**src/rtl/vga_pkg.sv**
```systemverilog
// vga_pkg: shared 640x480@60 Hz timing defaults, the raster coordinate type and a
// helper that turns porch/sync widths into an inclusive sync-pulse window.
package vga_pkg;

  // Default horizontal timing, in pixel clocks
  localparam int unsigned HVisible = 640;
  localparam int unsigned HFront   = 16;
  localparam int unsigned HSync    = 96;
  localparam int unsigned HBack    = 48;
  localparam int unsigned HTotal   = HVisible + HFront + HSync + HBack;

  // Default vertical timing, in lines
  localparam int unsigned VVisible = 480;
  localparam int unsigned VFront   = 10;
  localparam int unsigned VSync    = 2;
  localparam int unsigned VBack    = 33;
  localparam int unsigned VTotal   = VVisible + VFront + VSync + VBack;

  typedef logic [9:0] vga_coord_t;

  // Inclusive counter range during which a sync is driven low
  typedef struct packed {
    vga_coord_t first;
    vga_coord_t last;
  } sync_win_t;

  function automatic sync_win_t sync_window(input int unsigned visible,
                                            input int unsigned front,
                                            input int unsigned sync);
    sync_win_t win;
    win.first = vga_coord_t'(visible + front);
    win.last  = vga_coord_t'(visible + front + sync - 1);
    return win;
  endfunction

endpackage

```
**src/rtl/vga_timing_gen_if.sv**
```systemverilog
// vga_timing_gen_if: raster timing bundle from the generator to the pixel stages.
//   hs, vs       - active-low syncs (already delayed to match registered RGB)
//   blank        - 1 on a drawable pixel
//   DrawX, DrawY - current horizontal / vertical counter
//   line_start   - pulse at DrawX==0
//   frame_start  - pulse at DrawX==0 and DrawY==0
// master: generator side (drives everything); slave: consumer side.
interface vga_timing_gen_if;
  import vga_pkg::*;

  logic       hs;
  logic       vs;
  logic       blank;
  vga_coord_t DrawX;
  vga_coord_t DrawY;
  logic       line_start;
  logic       frame_start;

  modport master (
    output hs, vs, blank, DrawX, DrawY, line_start, frame_start
  );

  modport slave (
    input hs, vs, blank, DrawX, DrawY, line_start, frame_start
  );

endinterface

```
**src/rtl/vga_sync_delay.sv**
```systemverilog
// vga_sync_delay: N-stage shift register for an active-low sync. Every stage resets
// to 1 so the delayed sync is inactive straight out of reset. N=0 is a wire.
//   vga_clk - pixel clock
//   reset_n - synchronous active-low reset
//   i_d     - raw sync in
//   o_q     - sync delayed by N cycles
module vga_sync_delay #(
  parameter int unsigned N = 1
) (
  input  logic vga_clk,
  input  logic reset_n,
  input  logic i_d,
  output logic o_q
);

  if (N == 0) begin : g_bypass
    logic w_unused_clk_rst;
    assign w_unused_clk_rst = vga_clk ^ reset_n;
    assign o_q = i_d;
  end else begin : g_pipe
    logic [N-1:0] r_stage;

    always_ff @(posedge vga_clk) begin
      if (!reset_n) begin
        r_stage <= '1;
      end else begin
        r_stage[0] <= i_d;
        for (int i = 1; i < int'(N); i++) begin
          r_stage[i] <= r_stage[i-1];
        end
      end
    end

    assign o_q = r_stage[N-1];
  end

endmodule

```
**src/rtl/vga_timing_gen.sv**
```systemverilog
// vga_timing_gen: 640x480@60 Hz raster timing generator.
//   vga_clk - pixel clock, all logic on posedge
//   reset_n - synchronous active-low reset
//   o_vga   - timing bundle (master modport): hs/vs (delayed SYNC_DELAY cycles),
//             blank, DrawX, DrawY, line_start, frame_start (all undelayed)
// Totals must fit the 10-bit counters; SYNC_DELAY is intended for 0..4.
module vga_timing_gen import vga_pkg::*; #(
  parameter int unsigned H_VISIBLE  = HVisible,
  parameter int unsigned H_FRONT    = HFront,
  parameter int unsigned H_SYNC     = HSync,
  parameter int unsigned H_BACK     = HBack,
  parameter int unsigned V_VISIBLE  = VVisible,
  parameter int unsigned V_FRONT    = VFront,
  parameter int unsigned V_SYNC     = VSync,
  parameter int unsigned V_BACK     = VBack,
  parameter int unsigned SYNC_DELAY = 1
) (
  input  logic              vga_clk,
  input  logic              reset_n,
  vga_timing_gen_if.master  o_vga
);

  localparam int unsigned H_TOTAL = H_VISIBLE + H_FRONT + H_SYNC + H_BACK;
  localparam int unsigned V_TOTAL = V_VISIBLE + V_FRONT + V_SYNC + V_BACK;

  localparam vga_coord_t HLast = vga_coord_t'(H_TOTAL - 1);
  localparam vga_coord_t VLast = vga_coord_t'(V_TOTAL - 1);
  localparam vga_coord_t HVis  = vga_coord_t'(H_VISIBLE);
  localparam vga_coord_t VVis  = vga_coord_t'(V_VISIBLE);

  localparam sync_win_t HWin = sync_window(H_VISIBLE, H_FRONT, H_SYNC);
  localparam sync_win_t VWin = sync_window(V_VISIBLE, V_FRONT, V_SYNC);

  logic       r_active;
  vga_coord_t r_hc, r_vc;
  vga_coord_t w_hc_d, w_vc_d;
  logic       w_hs_raw, w_vs_raw;

  // Counters hold while inactive, so the release edge only sets r_active and the
  // first visible pixel (0,0) is presented for a full cycle.
  always_comb begin
    w_hc_d = r_hc;
    w_vc_d = r_vc;
    if (r_active) begin
      if (r_hc == HLast) begin
        w_hc_d = '0;
        w_vc_d = (r_vc == VLast) ? '0 : r_vc + 10'd1;
      end else begin
        w_hc_d = r_hc + 10'd1;
      end
    end
  end

  always_ff @(posedge vga_clk) begin
    if (!reset_n) begin
      r_active <= 1'b0;
      r_hc     <= '0;
      r_vc     <= '0;
    end else begin
      r_active <= 1'b1;
      r_hc     <= w_hc_d;
      r_vc     <= w_vc_d;
    end
  end

  assign w_hs_raw = ~(r_active & (r_hc >= HWin.first) & (r_hc <= HWin.last));
  assign w_vs_raw = ~(r_active & (r_vc >= VWin.first) & (r_vc <= VWin.last));

  // Syncs are delayed to line up with the RGB registered downstream
  vga_sync_delay #(
    .N (SYNC_DELAY)
  ) u_hs_delay (
    .vga_clk (vga_clk),
    .reset_n (reset_n),
    .i_d     (w_hs_raw),
    .o_q     (o_vga.hs)
  );

  vga_sync_delay #(
    .N (SYNC_DELAY)
  ) u_vs_delay (
    .vga_clk (vga_clk),
    .reset_n (reset_n),
    .i_d     (w_vs_raw),
    .o_q     (o_vga.vs)
  );

  assign o_vga.DrawX       = r_hc;
  assign o_vga.DrawY       = r_vc;
  assign o_vga.blank       = r_active & (r_hc < HVis) & (r_vc < VVis);
  assign o_vga.line_start  = r_active & (r_hc == '0);
  assign o_vga.frame_start = r_active & (r_hc == '0) & (r_vc == '0);

endmodule
```
**src/flat_wrapper.sv**
```systemverilog
// flat-port wrapper written by rule: the top's interface ports become plain ports
module vga_timing_gen_flat import vga_pkg::*;
#(
  parameter int unsigned H_VISIBLE  = HVisible,
  parameter int unsigned H_FRONT    = HFront,
  parameter int unsigned H_SYNC     = HSync,
  parameter int unsigned H_BACK     = HBack,
  parameter int unsigned V_VISIBLE  = VVisible,
  parameter int unsigned V_FRONT    = VFront,
  parameter int unsigned V_SYNC     = VSync,
  parameter int unsigned V_BACK     = VBack,
  parameter int unsigned SYNC_DELAY = 1
)
  (vga_clk, reset_n, o_vga_hs, o_vga_vs, o_vga_blank, o_vga_DrawX, o_vga_DrawY, o_vga_line_start, o_vga_frame_start);
  vga_timing_gen_if o_vga_i ();
  input  logic vga_clk;
  input  logic reset_n;
  output wire logic [$bits(o_vga_i.hs)-1:0] o_vga_hs;
  output wire logic [$bits(o_vga_i.vs)-1:0] o_vga_vs;
  output wire logic [$bits(o_vga_i.blank)-1:0] o_vga_blank;
  output wire logic [$bits(o_vga_i.DrawX)-1:0] o_vga_DrawX;
  output wire logic [$bits(o_vga_i.DrawY)-1:0] o_vga_DrawY;
  output wire logic [$bits(o_vga_i.line_start)-1:0] o_vga_line_start;
  output wire logic [$bits(o_vga_i.frame_start)-1:0] o_vga_frame_start;
  assign o_vga_hs = o_vga_i.hs;
  assign o_vga_vs = o_vga_i.vs;
  assign o_vga_blank = o_vga_i.blank;
  assign o_vga_DrawX = o_vga_i.DrawX;
  assign o_vga_DrawY = o_vga_i.DrawY;
  assign o_vga_line_start = o_vga_i.line_start;
  assign o_vga_frame_start = o_vga_i.frame_start;
  vga_timing_gen #(.H_VISIBLE(H_VISIBLE), .H_FRONT(H_FRONT), .H_SYNC(H_SYNC), .H_BACK(H_BACK), .V_VISIBLE(V_VISIBLE), .V_FRONT(V_FRONT), .V_SYNC(V_SYNC), .V_BACK(V_BACK), .SYNC_DELAY(SYNC_DELAY)) u_core (.vga_clk(vga_clk), .reset_n(reset_n), .o_vga(o_vga_i));
endmodule
```
**config.mk**
```make
export PLATFORM = ihp-sg13g2
export DESIGN_NAME = vga_timing_gen_flat
export DESIGN_NICKNAME = d
export VERILOG_FILES = /design/src/rtl/vga_pkg.sv /design/src/rtl/vga_timing_gen_if.sv /design/src/rtl/vga_sync_delay.sv /design/src/rtl/vga_timing_gen.sv /design/src/flat_wrapper.sv
export SDC_FILE = /design/constraint.sdc
export NUM_CORES = 1
export LEC_CHECK = 0
export ABC_CLOCK_PERIOD_IN_PS = 1100
export BUFFER_PORTS_ARGS = -buffer_cell sg13g2_buf_2
export CAP_MARGIN = 20
export CORE_MARGIN = 24
export CORE_UTILIZATION = 34
export DETAILED_ROUTE_END_ITERATION = 8
export GPL_ROUTABILITY_DRIVEN = 0
export PLACE_DENSITY = 0.63
export SETUP_SLACK_MARGIN = 0.3
export SYNTH_ARGS = -nofsm -noshare
export SYNTH_HDL_FRONTEND = slang
export SYNTH_SLANG_ARGS = --single-unit
```
**constraint.sdc**
```tcl
create_clock -name vga_clk -period 1.1 [get_ports vga_clk]
set_input_delay 0.11 -clock vga_clk [delete_from_list [all_inputs] [get_ports vga_clk]]
set_output_delay 0.11 -clock vga_clk [all_outputs]
set_load 0.02 [all_outputs]
```
**ihp-sg13g2_excerpts/config.mk**
```make
# Some lines of ihp-sg13g2/config.mk
# A value set with ?= is a default, which the design's own settings replace.
export DONT_USE_CELLS += \
sg13g2_lgcp_1 \
sg13g2_sighold \
sg13g2_slgcp_1 \
sg13g2_dfrbp_2
export MIN_ROUTING_LAYER    ?= Metal2
export MAX_ROUTING_LAYER    ?= Metal5
```
**ihp-sg13g2_excerpts/tech.lef**
```lef
# Some lines of ihp-sg13g2/lef/sg13g2_tech.lef
LAYER Metal1
  TYPE ROUTING ;
  DIRECTION HORIZONTAL ;
  PITCH 0.42 ;
  WIDTH 0.16 ;
END Metal1
LAYER Metal2
  TYPE ROUTING ;
  DIRECTION VERTICAL ;
  PITCH 0.48 ;
  WIDTH 0.20 ;
END Metal2
LAYER Metal3
  TYPE ROUTING ;
  DIRECTION HORIZONTAL ;
  PITCH 0.42 ;
  WIDTH 0.20 ;
END Metal3
LAYER Metal4
  TYPE ROUTING ;
  DIRECTION VERTICAL ;
  PITCH 0.48 ;
  WIDTH 0.20 ;
END Metal4
LAYER Metal5
  TYPE ROUTING ;
  DIRECTION HORIZONTAL ;
  PITCH 0.42 ;
  WIDTH 0.20 ;
END Metal5
# Some lines of ihp-sg13g2/lef/sg13g2_stdcell.lef
SITE CoreSite
  CLASS CORE ;
  SIZE 0.48 BY 3.78 ;
END CoreSite
```
**ihp-sg13g2_excerpts/setRC.tcl**
```tcl
# Some lines of ihp-sg13g2/setRC.tcl
# Resistance in kohm and capacitance in pF, per um of wire. Final timing uses extracted values instead.
set_layer_rc -layer Metal2 -resistance 2.53519E-03 -capacitance 1.69121E-04
set_layer_rc -layer Metal3 -resistance 1.54329E-03 -capacitance 1.82832E-04
set_layer_rc -layer Metal4 -resistance 6.31424E-04 -capacitance 1.66454E-04
set_layer_rc -layer Metal5 -resistance 6.84051E-04 -capacitance 8.57431E-05
set_wire_rc -signal -resistance 2.07259E-03 -capacitance 1.73072E-04
set_wire_rc -clock -resistance 2.48603E-03 -capacitance 1.44812E-04
```
**ihp-sg13g2_excerpts/cells.lib**
```liberty
/* An excerpt, not the whole library; the values are those that the flow read. Cells: for some kinds
   of gate, the type with the most instances after synthesis of the first run. Some cells of the
   worst setup path after synthesis of the first run are included. Some of that path's arcs have
   their delay table, with only the index points near the path's slews and loads. Further tables are
   examples, with their first few index points only. Other cells, attributes and tables are omitted.
   */
/* ihp-sg13g2/lib/sg13g2_stdcell_typ_1p20V_25C.lib */
library (sg13g2_stdcell_typ_1p20V_25C) {
  delay_model : table_lookup;
  capacitive_load_unit (1,pf);
  leakage_power_unit : "1pW";
  time_unit : "1ns";
  voltage_unit : "1V";
  nom_temperature : 25;
  nom_voltage : 1.2;
  operating_conditions (sg13g2_stdcell_typ_1p20V_25C) {
    process : 1;
    temperature : 25;
    voltage : 1.2;
  }
  power_lut_template (POWER_7x7ds1) {
    variable_1 : input_transition_time;
    variable_2 : total_output_net_capacitance;
  }
  lu_table_template (TIMING_DELAY_7x7ds1) {
    variable_1 : input_net_transition;
    variable_2 : total_output_net_capacitance;
  }
  power_lut_template (passive_POWER_7x1ds1) {
    variable_1 : input_transition_time;
  }
  cell (sg13g2_a21oi_1) {
    area : 9.072;
    cell_leakage_power : 114.477;
    pin (Y) {
      direction : "output";
      function : "!((A1*A2)+B1)";
    }
    pin (A1) {
      direction : "input";
      capacitance : 0.00301392;
    }
    pin (A2) {
      direction : "input";
      capacitance : 0.00304949;
    }
    pin (B1) {
      direction : "input";
      capacitance : 0.00287829;
    }
  }
  cell (sg13g2_and4_1) {
    area : 14.5152;
    pin (X) {
      direction : "output";
      function : "(A*B*C*D)";
      timing () {
        related_pin : "A";
        timing_sense : positive_unate;
        timing_type : combinational;
        cell_rise (TIMING_DELAY_7x7ds1) {
          index_1 ("0.174, 0.3294, 0.6408");
          index_2 ("0.001, 0.0234");
          values ( \
            "0.168425, 0.252895", \
            "0.205512, 0.291996", \
            "0.258575, 0.351427" \
          );
        }
      }
    }
    pin (A) {
      direction : "input";
      capacitance : 0.00236977;
    }
    pin (B) {
      direction : "input";
      capacitance : 0.00249579;
    }
    pin (C) {
      direction : "input";
      capacitance : 0.00249119;
    }
    pin (D) {
      direction : "input";
      capacitance : 0.00249915;
    }
  }
  cell (sg13g2_dfrbpq_1) {
    area : 48.9888;
    cell_leakage_power : 510.516;
    pin (Q) {
      direction : "output";
      function : "IQ";
      timing () {
        related_pin : "CLK";
        timing_sense : non_unate;
        timing_type : rising_edge;
        cell_fall (TIMING_DELAY_7x7ds1) {
          index_1 ("0.0186, 0.0966, 0.174");
          index_2 ("0.0234, 0.039, 0.0648");
          values ( \
            "0.209118, 0.243731, 0.300859", \
            "0.246853, 0.281603, 0.338701", \
            "0.272107, 0.306819, 0.363899" \
          );
        }
      }
    }
    pin (CLK) {
      direction : "input";
      capacitance : 0.00276968;
      internal_power () {
        rise_power (passive_POWER_7x1ds1) {
          index_1 ("0.0186, 0.0966");
          values ( \
            "0.0110468, 0.0106605" \
          );
        }
      }
    }
    pin (D) {
      direction : "input";
      capacitance : 0.00141962;
    }
    pin (RESET_B) {
      direction : "input";
      capacitance : 0.00508666;
    }
    ff (IQ,IQN) {
      clear : "RESET_B'";
      clocked_on : "CLK";
      next_state : "D";
    }
  }
  cell (sg13g2_inv_1) {
    area : 5.4432;
    cell_leakage_power : 63.0032;
    pin (Y) {
      direction : "output";
      function : "!(A)";
    }
    pin (A) {
      direction : "input";
      capacitance : 0.00286745;
    }
  }
  cell (sg13g2_nand4_1) {
    area : 10.8864;
    pin (Y) {
      direction : "output";
      function : "!(A*B*C*D)";
      timing () {
        related_pin : "D";
        timing_sense : negative_unate;
        timing_type : combinational;
        cell_fall (TIMING_DELAY_7x7ds1) {
          index_1 ("0.0186, 0.0966, 0.174, 0.3294");
          index_2 ("0.001, 0.0234, 0.039");
          values ( \
            "0.0829563, 0.26089, 0.383439", \
            "0.108794, 0.289985, 0.412895", \
            "0.1265, 0.313436, 0.436884", \
            "0.15249, 0.354015, 0.480567" \
          );
        }
      }
    }
    pin (A) {
      direction : "input";
      capacitance : 0.00287103;
    }
    pin (B) {
      direction : "input";
      capacitance : 0.00301034;
    }
    pin (C) {
      direction : "input";
      capacitance : 0.00302907;
    }
    pin (D) {
      direction : "input";
      capacitance : 0.00299934;
    }
  }
  cell (sg13g2_nor2_1) {
    area : 7.2576;
    cell_leakage_power : 82.9235;
    pin (Y) {
      direction : "output";
      function : "!(A+B)";
    }
    pin (A) {
      direction : "input";
      capacitance : 0.00304068;
    }
    pin (B) {
      direction : "input";
      capacitance : 0.00291906;
    }
  }
  cell (sg13g2_nor4_1) {
    area : 10.8864;
    pin (Y) {
      direction : "output";
      function : "!(A+B+C+D)";
      timing () {
        related_pin : "A";
        timing_sense : negative_unate;
        timing_type : combinational;
        cell_rise (TIMING_DELAY_7x7ds1) {
          index_1 ("0.0186, 0.0966, 0.174, 0.3294");
          index_2 ("0.001, 0.0234, 0.039");
          values ( \
            "0.11587, 0.382602, 0.56597", \
            "0.141161, 0.408673, 0.592505", \
            "0.158012, 0.427982, 0.612178", \
            "0.18102, 0.462158, 0.646941" \
          );
        }
      }
      timing () {
        related_pin : "D";
        timing_sense : negative_unate;
        timing_type : combinational;
        cell_rise (TIMING_DELAY_7x7ds1) {
          index_1 ("0.0186, 0.0966, 0.174");
          index_2 ("0.001, 0.0234");
          values ( \
            "0.0712824, 0.340684", \
            "0.0957404, 0.36616", \
            "0.114737, 0.393262" \
          );
        }
      }
    }
    pin (A) {
      direction : "input";
      capacitance : 0.00298675;
    }
    pin (B) {
      direction : "input";
      capacitance : 0.003003;
    }
    pin (C) {
      direction : "input";
      capacitance : 0.00297233;
    }
    pin (D) {
      direction : "input";
      capacitance : 0.00283259;
    }
  }
  cell (sg13g2_o21ai_1) {
    area : 9.072;
    cell_leakage_power : 126.64;
    pin (Y) {
      direction : "output";
      function : "!((A1+A2)*B1)";
      internal_power () {
        related_pin : "B1";
        rise_power (POWER_7x7ds1) {
          index_1 ("0.0186, 0.0966, 0.174");
          index_2 ("0.001, 0.0234, 0.039");
          values ( \
            "0.00172614, 0.00224959, 0.00224182", \
            "0.00156982, 0.00200902, 0.00204874", \
            "0.00172095, 0.00186158, 0.00200056" \
          );
        }
      }
    }
    pin (A1) {
      direction : "input";
      capacitance : 0.00337155;
    }
    pin (A2) {
      direction : "input";
      capacitance : 0.0033406;
    }
    pin (B1) {
      direction : "input";
      capacitance : 0.00320963;
    }
  }
}
```
; ---- Word level (Yosys, flattened, before mapping)
; Cells that the tools add are included.
; W data, S select, Z words.
[op_classes]
bitwise = 10
n_lt_le_gt_ge = 6
n_addsub = 2
n_eq_ne = 2
n_reduce_logical = 3
n_mux = 3
[ops]
columns = op, count
row1 = $add A10 B1 Y10 const B, 2
row2 = $eq A10 B10 Y1 const B, 2
row3 = $logic_not A10 Y1, 2
row4 = $mux W10, 2
row5 = $ge A10 B10 Y1 const B, 1
row6 = $ge A10 B9 Y1 const B, 1
row7 = $le A10 B10 Y1 const B, 1
row8 = $le A10 B9 Y1 const B, 1
row9 = $lt A10 B10 Y1 const B, 1
row10 = $lt A10 B9 Y1 const B, 1
row11 = $and A1 B1 Y1, 8
row12 = $not A1 Y1, 2
row13 = $reduce_and A2 Y1, 1
row14 = $mux W1, 1
[totals]
elab_cells = 31
output_inout_bits = 25
regBits = 23
input_bits = 2

; ---- Logic depth before layout (Yosys ltp)
; Gate-level depths: netlist of the first run.
[depth]
depth_word = 4
mapped_depth = 7
mapped_depth_nobuf = 4

; ---- Cells and area by module
; Synthesis of the first run repeated with hierarchy kept, for this count alone.
[hier_totals]
cells_unflattened = 144
area_unflattened_um2 = 2315.2
[modules_own_cells]
columns = module, seq_area_each_um2, cells_per_inst, area_each_um2, n_inst
row1 = vga_timing_gen, 1028.8, 138, 2184.5, 1
row2 = vga_sync_delay, 49.0, 3, 65.3, 2

; ---- Worst setup path before layout of the first run
; No wires, ideal clock.
[synth_timing]
kind = register -> output
start = register u_core.r_hc[5] (netlist: u_core.o_vga.DrawX[5])
end = output port o_vga_frame_start
required_time_ns = 0.990
n_path_buf = 0
slack_ns = -0.194
stages_incl_launch_ff = 5
arrival_time_ns = 1.184
cell_sequence = dfrbpq_1 > nor4_1 > nand4_1 > nor4_1 > and4_1
[synth_between]
elab_chain_len = 3
[synth_rtl]
columns = item, line
row1 = from (decl), vga_timing_gen.sv:35  ; vga_coord_t r_hc, r_vc;
row2 = from (signal assigned), vga_timing_gen.sv:61  ; r_hc <= w_hc_d;
row3 = $logic_not A10 Y1, -
row4 = $and A1 B1 Y1, -
row5 = via o_vga_line_start, flat_wrapper.sv:23  ; output wire logic [$bits(o_vga_i.line_start)-1:0] o_vga_line_start;
row6 = $and A1 B1 Y1, vga_timing_gen.sv:92  ; assign o_vga.frame_start = r_active & (r_hc == '0) & (r_vc == '0);
row7 = to (decl), flat_wrapper.sv:24  ; output wire logic [$bits(o_vga_i.frame_start)-1:0] o_vga_frame_start;
; The timed path passes the listed nets, and every way through them passes these cells.

; ---- Worst setup path after layout of the first run
[layout_timing]
start = register u_core.r_hc[6] (netlist: u_core.o_vga.DrawX[6])
end = output port o_vga_frame_start
[layout_between]
elab_chain_len = 3
[layout_rtl]
columns = item, line
row1 = $logic_not A10 Y1, vga_timing_gen.sv:92
row2 = $and A1 B1 Y1 (2 in a row), vga_timing_gen.sv:92
; Every way passes these cells.

; ---- Cells and area after synthesis of the first run, for the excerpt's cell types
[synth_cell_usage]
columns = lib_cell, count, area_um2
row1 = dfrbpq_1, 23, 1126.7
row2 = o21ai_1, 13, 117.9
row3 = nor2_1, 13, 94.3
row4 = a21oi_1, 10, 90.7
row5 = inv_1, 9, 49.0
row6 = nand4_1, 8, 87.1
row7 = nor4_1, 6, 65.3
row8 = and4_1, 2, 29.0
row9 = other types (18), 54, 667.7
row10 = total, 138, 2327.9

; ---- Worst setup path after synthesis of the first run, arc by arc
; No wires, ideal clock.
[synth_path_start]
kind = register -> output
launch_clk_at_ns = 0.0000
[synth_arcs]
columns = lib_cell, pins, edge_in_out, in_slew_ns, fanout, load_pF, cell_delay_ns
row1 = dfrbpq_1, CLK to Q, rise to fall, 0.0000, 7, 0.0396, 0.2361
row2 = nor4_1, A to Y, fall to rise, 0.1270, 1, 0.0031, 0.1732
row3 = nand4_1, D to Y, rise to fall, 0.1274, 1, 0.0027, 0.1301
row4 = nor4_1, D to Y, fall to rise, 0.0773, 2, 0.0224, 0.3473
row5 = and4_1, A to X, rise to rise, 0.4261, 1, 0.0200, 0.2970
[synth_path_end]
arrival_time_ns = 1.1837
required_time_ns = 0.9900
slack_ns = -0.1937

==> flow_metrics.env, run 1 <==
export IMPL_synth_comb_area_leader="simple AND/OR/NAND/NOR gates"
export IMPL_cp_slowest_cell="and4_2"
export IMPL_setup_ws_ns=-0.1624
export IMPL_antennaDiodeCount=0
export IMPL_cts_hold_buffers=0
export IMPL_share_comb_of_total_power_pct=6.1
export IMPL_nNetsFinal=233
export IMPL_synth_most_common_cell="dfrbpq_1"
export IMPL_synth_mux_area_share_pct=0
export IMPL_leakage_uw=0.2134
export IMPL_start_util_pct=35.52
export IMPL_multi_input_area_um2=1127
export IMPL_rsz0062_at_grt="true"
export IMPL_ys_warnings_count=1
export IMPL_critical_path_class="reg2out"
export IMPL_routed_wl_um=5227
export IMPL_synthFlopType="dfrbpq_1"
export IMPL_dp_hpwl_um=3803
export IMPL_p_per_area_nw_per_um2=469.6
export IMPL_drv_fanout=0
export IMPL_clockBufferDepth=2
export IMPL_p_seq_share_pct=70.2
export IMPL_synth_simple_gate_area_share_pct=28.53
export IMPL_avgSynthCellArea_um2=16.87
export IMPL_grt_busiest_layer="Metal2"
export IMPL_placed_cell_area_um2=2885
export IMPL_setup_viol_count_final=7
export IMPL_synth_commonest_cells="dfrbpq_1 (23), nor2_1 (13), o21ai_1 (13), a21oi_1 (10), inv_1 (9)"
export IMPL_drive_gt1_share_pct=40.52
export IMPL_grt_overflow_total=0
export IMPL_antenna_left=0
export IMPL_maxCapViolCount=0
export IMPL_final_period_utilization_pct=114.8
export IMPL_io_buffer_count=26
export IMPL_cpPeakStageDelay_ns=0.21
export IMPL_grt_pass1_vias=1227
export IMPL_cts_tree="done"
export IMPL_cp_data_required_time_ns=0.99
export IMPL_switchingPower_uw=247.6
export IMPL_grt_pass1_wl_um=7869
export IMPL_viasPerCell=5.336
export IMPL_taps=0
export IMPL_design_die_area_um2=17090
export IMPL_die_h_um=130.7
export IMPL_areaGrowthSynthToFinish_pct=47.62
export IMPL_grt_usage_pct=4.128
export IMPL_metal3_usage_pct=6.328
export IMPL_postLayoutCellArea_um2=3436
export IMPL_grtUsagemetal2_pct=10.70
export IMPL_cp_start_kind="flip-flop"
export IMPL_netlist_top_cells_area="dfrbpq_1 (48%), o21ai_1 (5.1%), xnor2_1 (5.0%)"
export IMPL_swShare_pct=15.34
export IMPL_ys_seq_area_share_pct=48.40
export IMPL_die_x_um=130.7
export IMPL_fin_cells=232
export IMPL_clock_sinks=23
export IMPL_antenna_found_initial=0
export IMPL_syn_inst=138
export IMPL_tightest_slew_ns=0.2129
export IMPL_wl_per_cell_um=22.53
export IMPL_core_area_um2=6554
export IMPL_synth_xor_area_share_pct=6.235
export IMPL_relSlewSlack_pct=91.51
export IMPL_synth_compound_area_share_pct=8.963
export IMPL_drtPass1Iterations=4
export IMPL_clock_latency_ns=0.20
export IMPL_hp_class="in2reg"
export IMPL_regArea_um2=1156
export IMPL_run_status="complete, but fails checks"
export IMPL_dp_slack_ns=-0.03941
export IMPL_max_freq_mhz=792.1
export IMPL_yosysTopAreaCellShare_pct=48.40
export IMPL_htree_levels=2
export IMPL_post_route_min_period_ns=1.262
export IMPL_path_clk_slew_ns=0.05
export IMPL_rows=21
export IMPL_fin_util_pct=52.44
export IMPL_crit_chain="nor4_2 -> nand4_1 -> nor4_2 -> and4_2 -> buf_8"
export IMPL_slew_viol_final=0
export IMPL_internal_power_uw=1366
export IMPL_post_place_cells=208
export IMPL_crit_top_cell="nor4_2"
export IMPL_grt_max_degree=9
export IMPL_synthDistinctLibCells=26
export IMPL_fillers=394
export IMPL_drt_iter0_drc=69
export IMPL_finClkSkew_ns=0.007449
export IMPL_clock_power_share_pct=23.6
export IMPL_ys_ff_latch=23
export IMPL_arrival_ns=1.15
export IMPL_worst_setup_path_end_kind="output pin"
export IMPL_drc=0
export IMPL_syn_area_um2=2328
export IMPL_peakVddDrop_mv=3.036
export IMPL_num_vias=1238
export IMPL_ios=27
export IMPL_cts_buffers_inserted=5
export IMPL_violations="negative setup slack"
export IMPL_cts_root_buf="buf_4"
export IMPL_synth_largest_area_cell="dfrbpq_1"
export IMPL_grt_use_metal4_pct=0
export IMPL_worstPathMaxFanout=2
export IMPL_finalHoldViolations=0
==> power by group through the flow <==
| stage | sequential (µW) | clock, µW | combinational, µW |
|---|---|---|---|
| 6_report | 1130 | 381 | 98.9 |
| 5_1_grt | 1130 | 434 | 108 |
| 4_1_cts | 1130 | 398 | 98.1 |
| 3_5_place_dp | 1150 | 0 | 78.2 |
| 3_3_place_gp | 1150 | 0 | 77.6 |
| 2_1_floorplan | 1160 | 0 | 38.0 |
==> per-stage QoR <==
stage	hold WS, ns	power (µW)	setup TNS [ns]
after floorplan	0.1422	1194	-0.1597
after global placement	0.2528	1225	-0.04009
after detailed placement	0.2586	1226	-0.03941
after CTS	0.04601	1628	-0.4441
after global routing	0.04643	1674	-1.184
final	0.05863	1614	-0.3727
==> worst paths after layout <==
| check | from | depth (start not counted) | to | slack (ns) |
|---|---|---|---|---|
| worst max-delay path | u_core.o_vga.DrawX[6]$_SDFFE_PN0P_ | 5 | o_vga_frame_start | -0.16 |
| worst min-delay path | reset_n | 1 | u_core.r_active$_DFF_P_ | 0.06 |
| worst max register to register | u_core.o_vga.DrawX[6]$_SDFFE_PN0P_ | 6 | u_core.o_vga.DrawY[8]$_SDFFE_PN0P_ | -0.03 |
| worst min register to register | u_core.o_vga.DrawY[1]$_SDFFE_PN0P_ | 1 | u_core.u_vs_delay.o_q$_SDFF_PN1_ | 0.32 |
==> cell usage in the layout, fill, tap and decap left out, drive strengths merged <==
cell type	instances
or2	1
nand2	9
dfrbpq	23
nand2b	1
a21oi	10
and2	2
nand3b	3
inv	10
nor3	4
o21ai	13
nand3	7
nand4	8
xor2	2
nor2	13
buf	77
tiehi	23
or4	2
or3	6
nor4	7
xnor2	8
and4	3
==> worst max-delay path, delay by kind of cell, from the launching register on <==
kind	cells	cell delay, ns
flip-flops	1	0.19
buffers and inverters	1	0.08
AND/OR/NAND/NOR	4	0.67
==> metal layers <==
layer   part of all wire, %  vias to the layer above  routed length (µm)
Metal5                    0                        -                   0
Metal4                  1.4                        0                  75
Metal3                   43                       10                2255
Metal2                   55                      560                2896
Metal1                    -                      668                   -
==> final cells by class <==
class / instances / share of cell area (%)
Clock buffer: 7 / 2.534
Clock inverter: 1 / 0.1584
Inverter: 9 / 1.426
Multi-Input combinational cell: 99 / 32.79
Sequential cell: 23 / 33.63
Tie cell: 23 / 4.857
Timing Repair Buffer: 70 / 24.60
==> cell families (layout without fill, tap and decap cells) <==
family          count (synthesis)  after routing
simple gates                   66             66
compound gates                 23             23
buf+inv                        15             87
other cells                     1             23
flops                          23             23
xor+xnor                       10             10
==> sequential cells by signal, indices dropped and copies added, names as in the netlist <==
name                   count
u_core.u_vs_delay.o_q      1
u_core.o_vga.DrawY        10
u_core.u_hs_delay.o_q      1
u_core.r_active            1
u_core.o_vga.DrawX        10
==> repair_timing <==
action,4_1_cts,5_1_grt
gates resized for setup,33,21
setup buffers,9,7
pin swaps,30,18
endpoints found under the setup margin,24,31
Power figures use the tool's default switching activity.
==> run 2: changes to the inputs <==
--- a/config.mk
+++ b/config.mk
@@ -9,10 +9,10 @@
 export BUFFER_PORTS_ARGS = -buffer_cell sg13g2_buf_2
 export CAP_MARGIN = 20
 export CORE_MARGIN = 24
-export CORE_UTILIZATION = 34
+export CORE_UTILIZATION = 40
 export DETAILED_ROUTE_END_ITERATION = 8
 export GPL_ROUTABILITY_DRIVEN = 0
-export PLACE_DENSITY = 0.63
+export PLACE_DENSITY = 0.71
 export SETUP_SLACK_MARGIN = 0.3
 export SYNTH_ARGS = -nofsm -noshare
 export SYNTH_HDL_FRONTEND = slang
==> run 2 against run 1 <==
The run still ends with negative setup slack unresolved. Critical path depth up 7. Clock skew is 0.0033 ns lower. Global-route usage is 0.93 points higher. Via count rose by 7.7%.
==> flow_metrics.env, run 2 (synthesis gave the netlist of run 1 again) <==
export IMPL_cts_root_buf="buf_4"
export IMPL_die_h_um=124.3
export IMPL_cp_start_kind="flip-flop"
export IMPL_rsz0062_at_grt="true"
export IMPL_drt_iter0_drc=103
export IMPL_crit_chain="buf_1 -> buf_8 -> nand3b_1 -> buf_1 -> buf_1 -> buf_1 -> buf_1 -> buf_1 -> buf_1 -> buf_1 -> o21ai_1 -> nor2_1"
export IMPL_crit_top_cell="buf_1"
export IMPL_finClkSkew_ns=0.004130
export IMPL_slew_viol_final=0
export IMPL_cts_hold_buffers=0
export IMPL_setup_viol_count_final=15
export IMPL_cpPeakStageDelay_ns=0.19
export IMPL_rows=19
export IMPL_design_die_area_um2=15450
export IMPL_post_place_cells=207
export IMPL_grt_overflow_total=0
export IMPL_wl_per_cell_um=23.75
export IMPL_routed_wl_um=5511
export IMPL_drv_fanout=0
export IMPL_num_vias=1333
export IMPL_drive_gt1_share_pct=34.05
export IMPL_tightest_slew_ns=0.2110
export IMPL_finalHoldViolations=0
export IMPL_finalPower_uw=1599
export IMPL_clockBufferDepth=2
export IMPL_grt_pass1_vias=1319
export IMPL_io_buffer_count=26
export IMPL_cts_tree="done"
export IMPL_layout_commonest_cell="buf_2"
export IMPL_worstPathMaxFanout=3
export IMPL_hp_class="in2reg"
export IMPL_antenna_found_initial=0
export IMPL_core_area_um2=5447
export IMPL_grt_usage_pct=5.061
export IMPL_setup_ws_ns=-0.1634
export IMPL_start_util_pct=42.74
export IMPL_grt_pass1_wl_um=8769
export IMPL_cp_slowest_cell="dfrbpq_2"
export IMPL_setup_tns_ns=-1.665
export IMPL_grt_max_degree=9
export IMPL_drtPass1Iterations=4
export IMPL_arrival_ns=1.34
export IMPL_run_status="complete, but fails checks"
export IMPL_die_x_um=124.3
export IMPL_p_per_area_nw_per_um2=483.7
export IMPL_taps=0
export IMPL_cts_buffers_inserted=5
export IMPL_path_clk_slew_ns=0.05
export IMPL_fin_cells=232
export IMPL_worst_setup_path_end_kind="flip-flop"
export IMPL_violations="negative setup slack"
export IMPL_ios=27
export IMPL_leakage_uw=0.1509
export IMPL_r2r_setup_slack_ns=-0.16
export IMPL_peakVddDrop_mv=3.008
export IMPL_post_route_min_period_ns=1.263
export IMPL_mostFrequentLayoutCells="buf_2 (31), buf_1 (30), tiehi (23)"
export IMPL_cp_data_required_time_ns=1.18
export IMPL_antenna_left=0
export IMPL_drc=0
export IMPL_antennaDiodeCount=0
export IMPL_final_period_utilization_pct=114.9
export IMPL_relSlewSlack_pct=91.59
export IMPL_nNetsFinal=234
export IMPL_clock_sinks=23
export IMPL_viasPerCell=5.746
export IMPL_htree_levels=2
export IMPL_maxCapViolCount=0
export IMPL_dp_hpwl_um=4095
export IMPL_clock_latency_ns=0.20
export IMPL_max_freq_mhz=791.5
export IMPL_areaGrowthSynthToFinish_pct=42.01
export IMPL_critical_path_class="reg2reg"
==> run 2: cell count changes in the layout (fill, tap and decap cells not counted), moves of 3 or more <==
cell     delta
a21oi_2     -3
buf_2       -4
buf_1       +9
buf_8       -4
a21oi_1     +3
==> run 2: layer usage <==
| layer | GRT usage [%] | wire length (µm) | vias up |
|---|---|---|---|
| Metal2 | 14.00 | 2951 | 591 |
| Metal3 | 6.999 | 2203 | 65 |
| Metal4 | 0.08939 | 345 | 2 |
| Metal5 | 0 | 11 | - |
| Metal1 | - | - | 675 |
==> run 2: where the power goes <==
part           total, µW  internal (µW)  switching, µW
logic               95.8           42.3           53.5
clock network        369            181            188
registers           1130           1130           3.17
==> run 2: path summary, 6_finish.rpt <==
check | from | end | cells past startpoint
worst max register to register | u_core.o_vga.DrawX[7]$_SDFFE_PN0P_ | u_core.o_vga.DrawX[5]$_SDFFE_PN0P_ | 12
worst min register to register | u_core.o_vga.DrawY[3]$_SDFFE_PN0P_ | u_core.o_vga.DrawY[3]$_SDFFE_PN0P_ | 2
worst max-delay path | u_core.o_vga.DrawX[7]$_SDFFE_PN0P_ | u_core.o_vga.DrawX[5]$_SDFFE_PN0P_ | 12
worst min-delay path | reset_n | u_core.r_active$_DFF_P_ | 1
==> run 2: area by class of cell <==
type | instances | area, µm²
inverters | 9 | 50.80
clock inverters | 1 | 5.443
flip-flops and latches | 23 | 1154
tie cells | 23 | 166.9
multi-input cells | 99 | 1107
fillers | 299 | 2141
repair buffers | 71 | 742.1
clock buffers | 6 | 79.83
==> run 2: stage by stage <==
stage / worst slack [ns] / hold slack [ns] / area, µm² / utilization (%)
2_1_floorplan: -0.03212 / 0.1422 / 2560 / -
5_1_grt: -0.2656 / 0.04775 / 3306 / 60.69
3_5_place_dp: -0.04566 / 0.2569 / 2867 / 52.63
3_3_place_gp: -0.0008952 / 0.2582 / 2867 / 52.63
4_1_cts: -0.1778 / 0.05063 / 3199 / 58.73
6_report: -0.1634 / 0.06187 / 3306 / 60.69
==> run 2: critical path, delay by kind of cell, from the launching register on <==
kind | cells | cell delay, ns
DFF | 1 | 0.19
and+or+nand+nor | 2 | 0.20
AOI/OAI and AO/OA | 1 | 0.10
buffers and inverters | 9 | 0.67
==> run 2: repair_timing <==
| action | in CTS | in global routing |
|---|---|---|
| pin swaps | 14 | 12 |
| setup endpoints to repair | 22 | 28 |
| resized for setup | 19 | 16 |
| setup buffers | 13 | 5 |
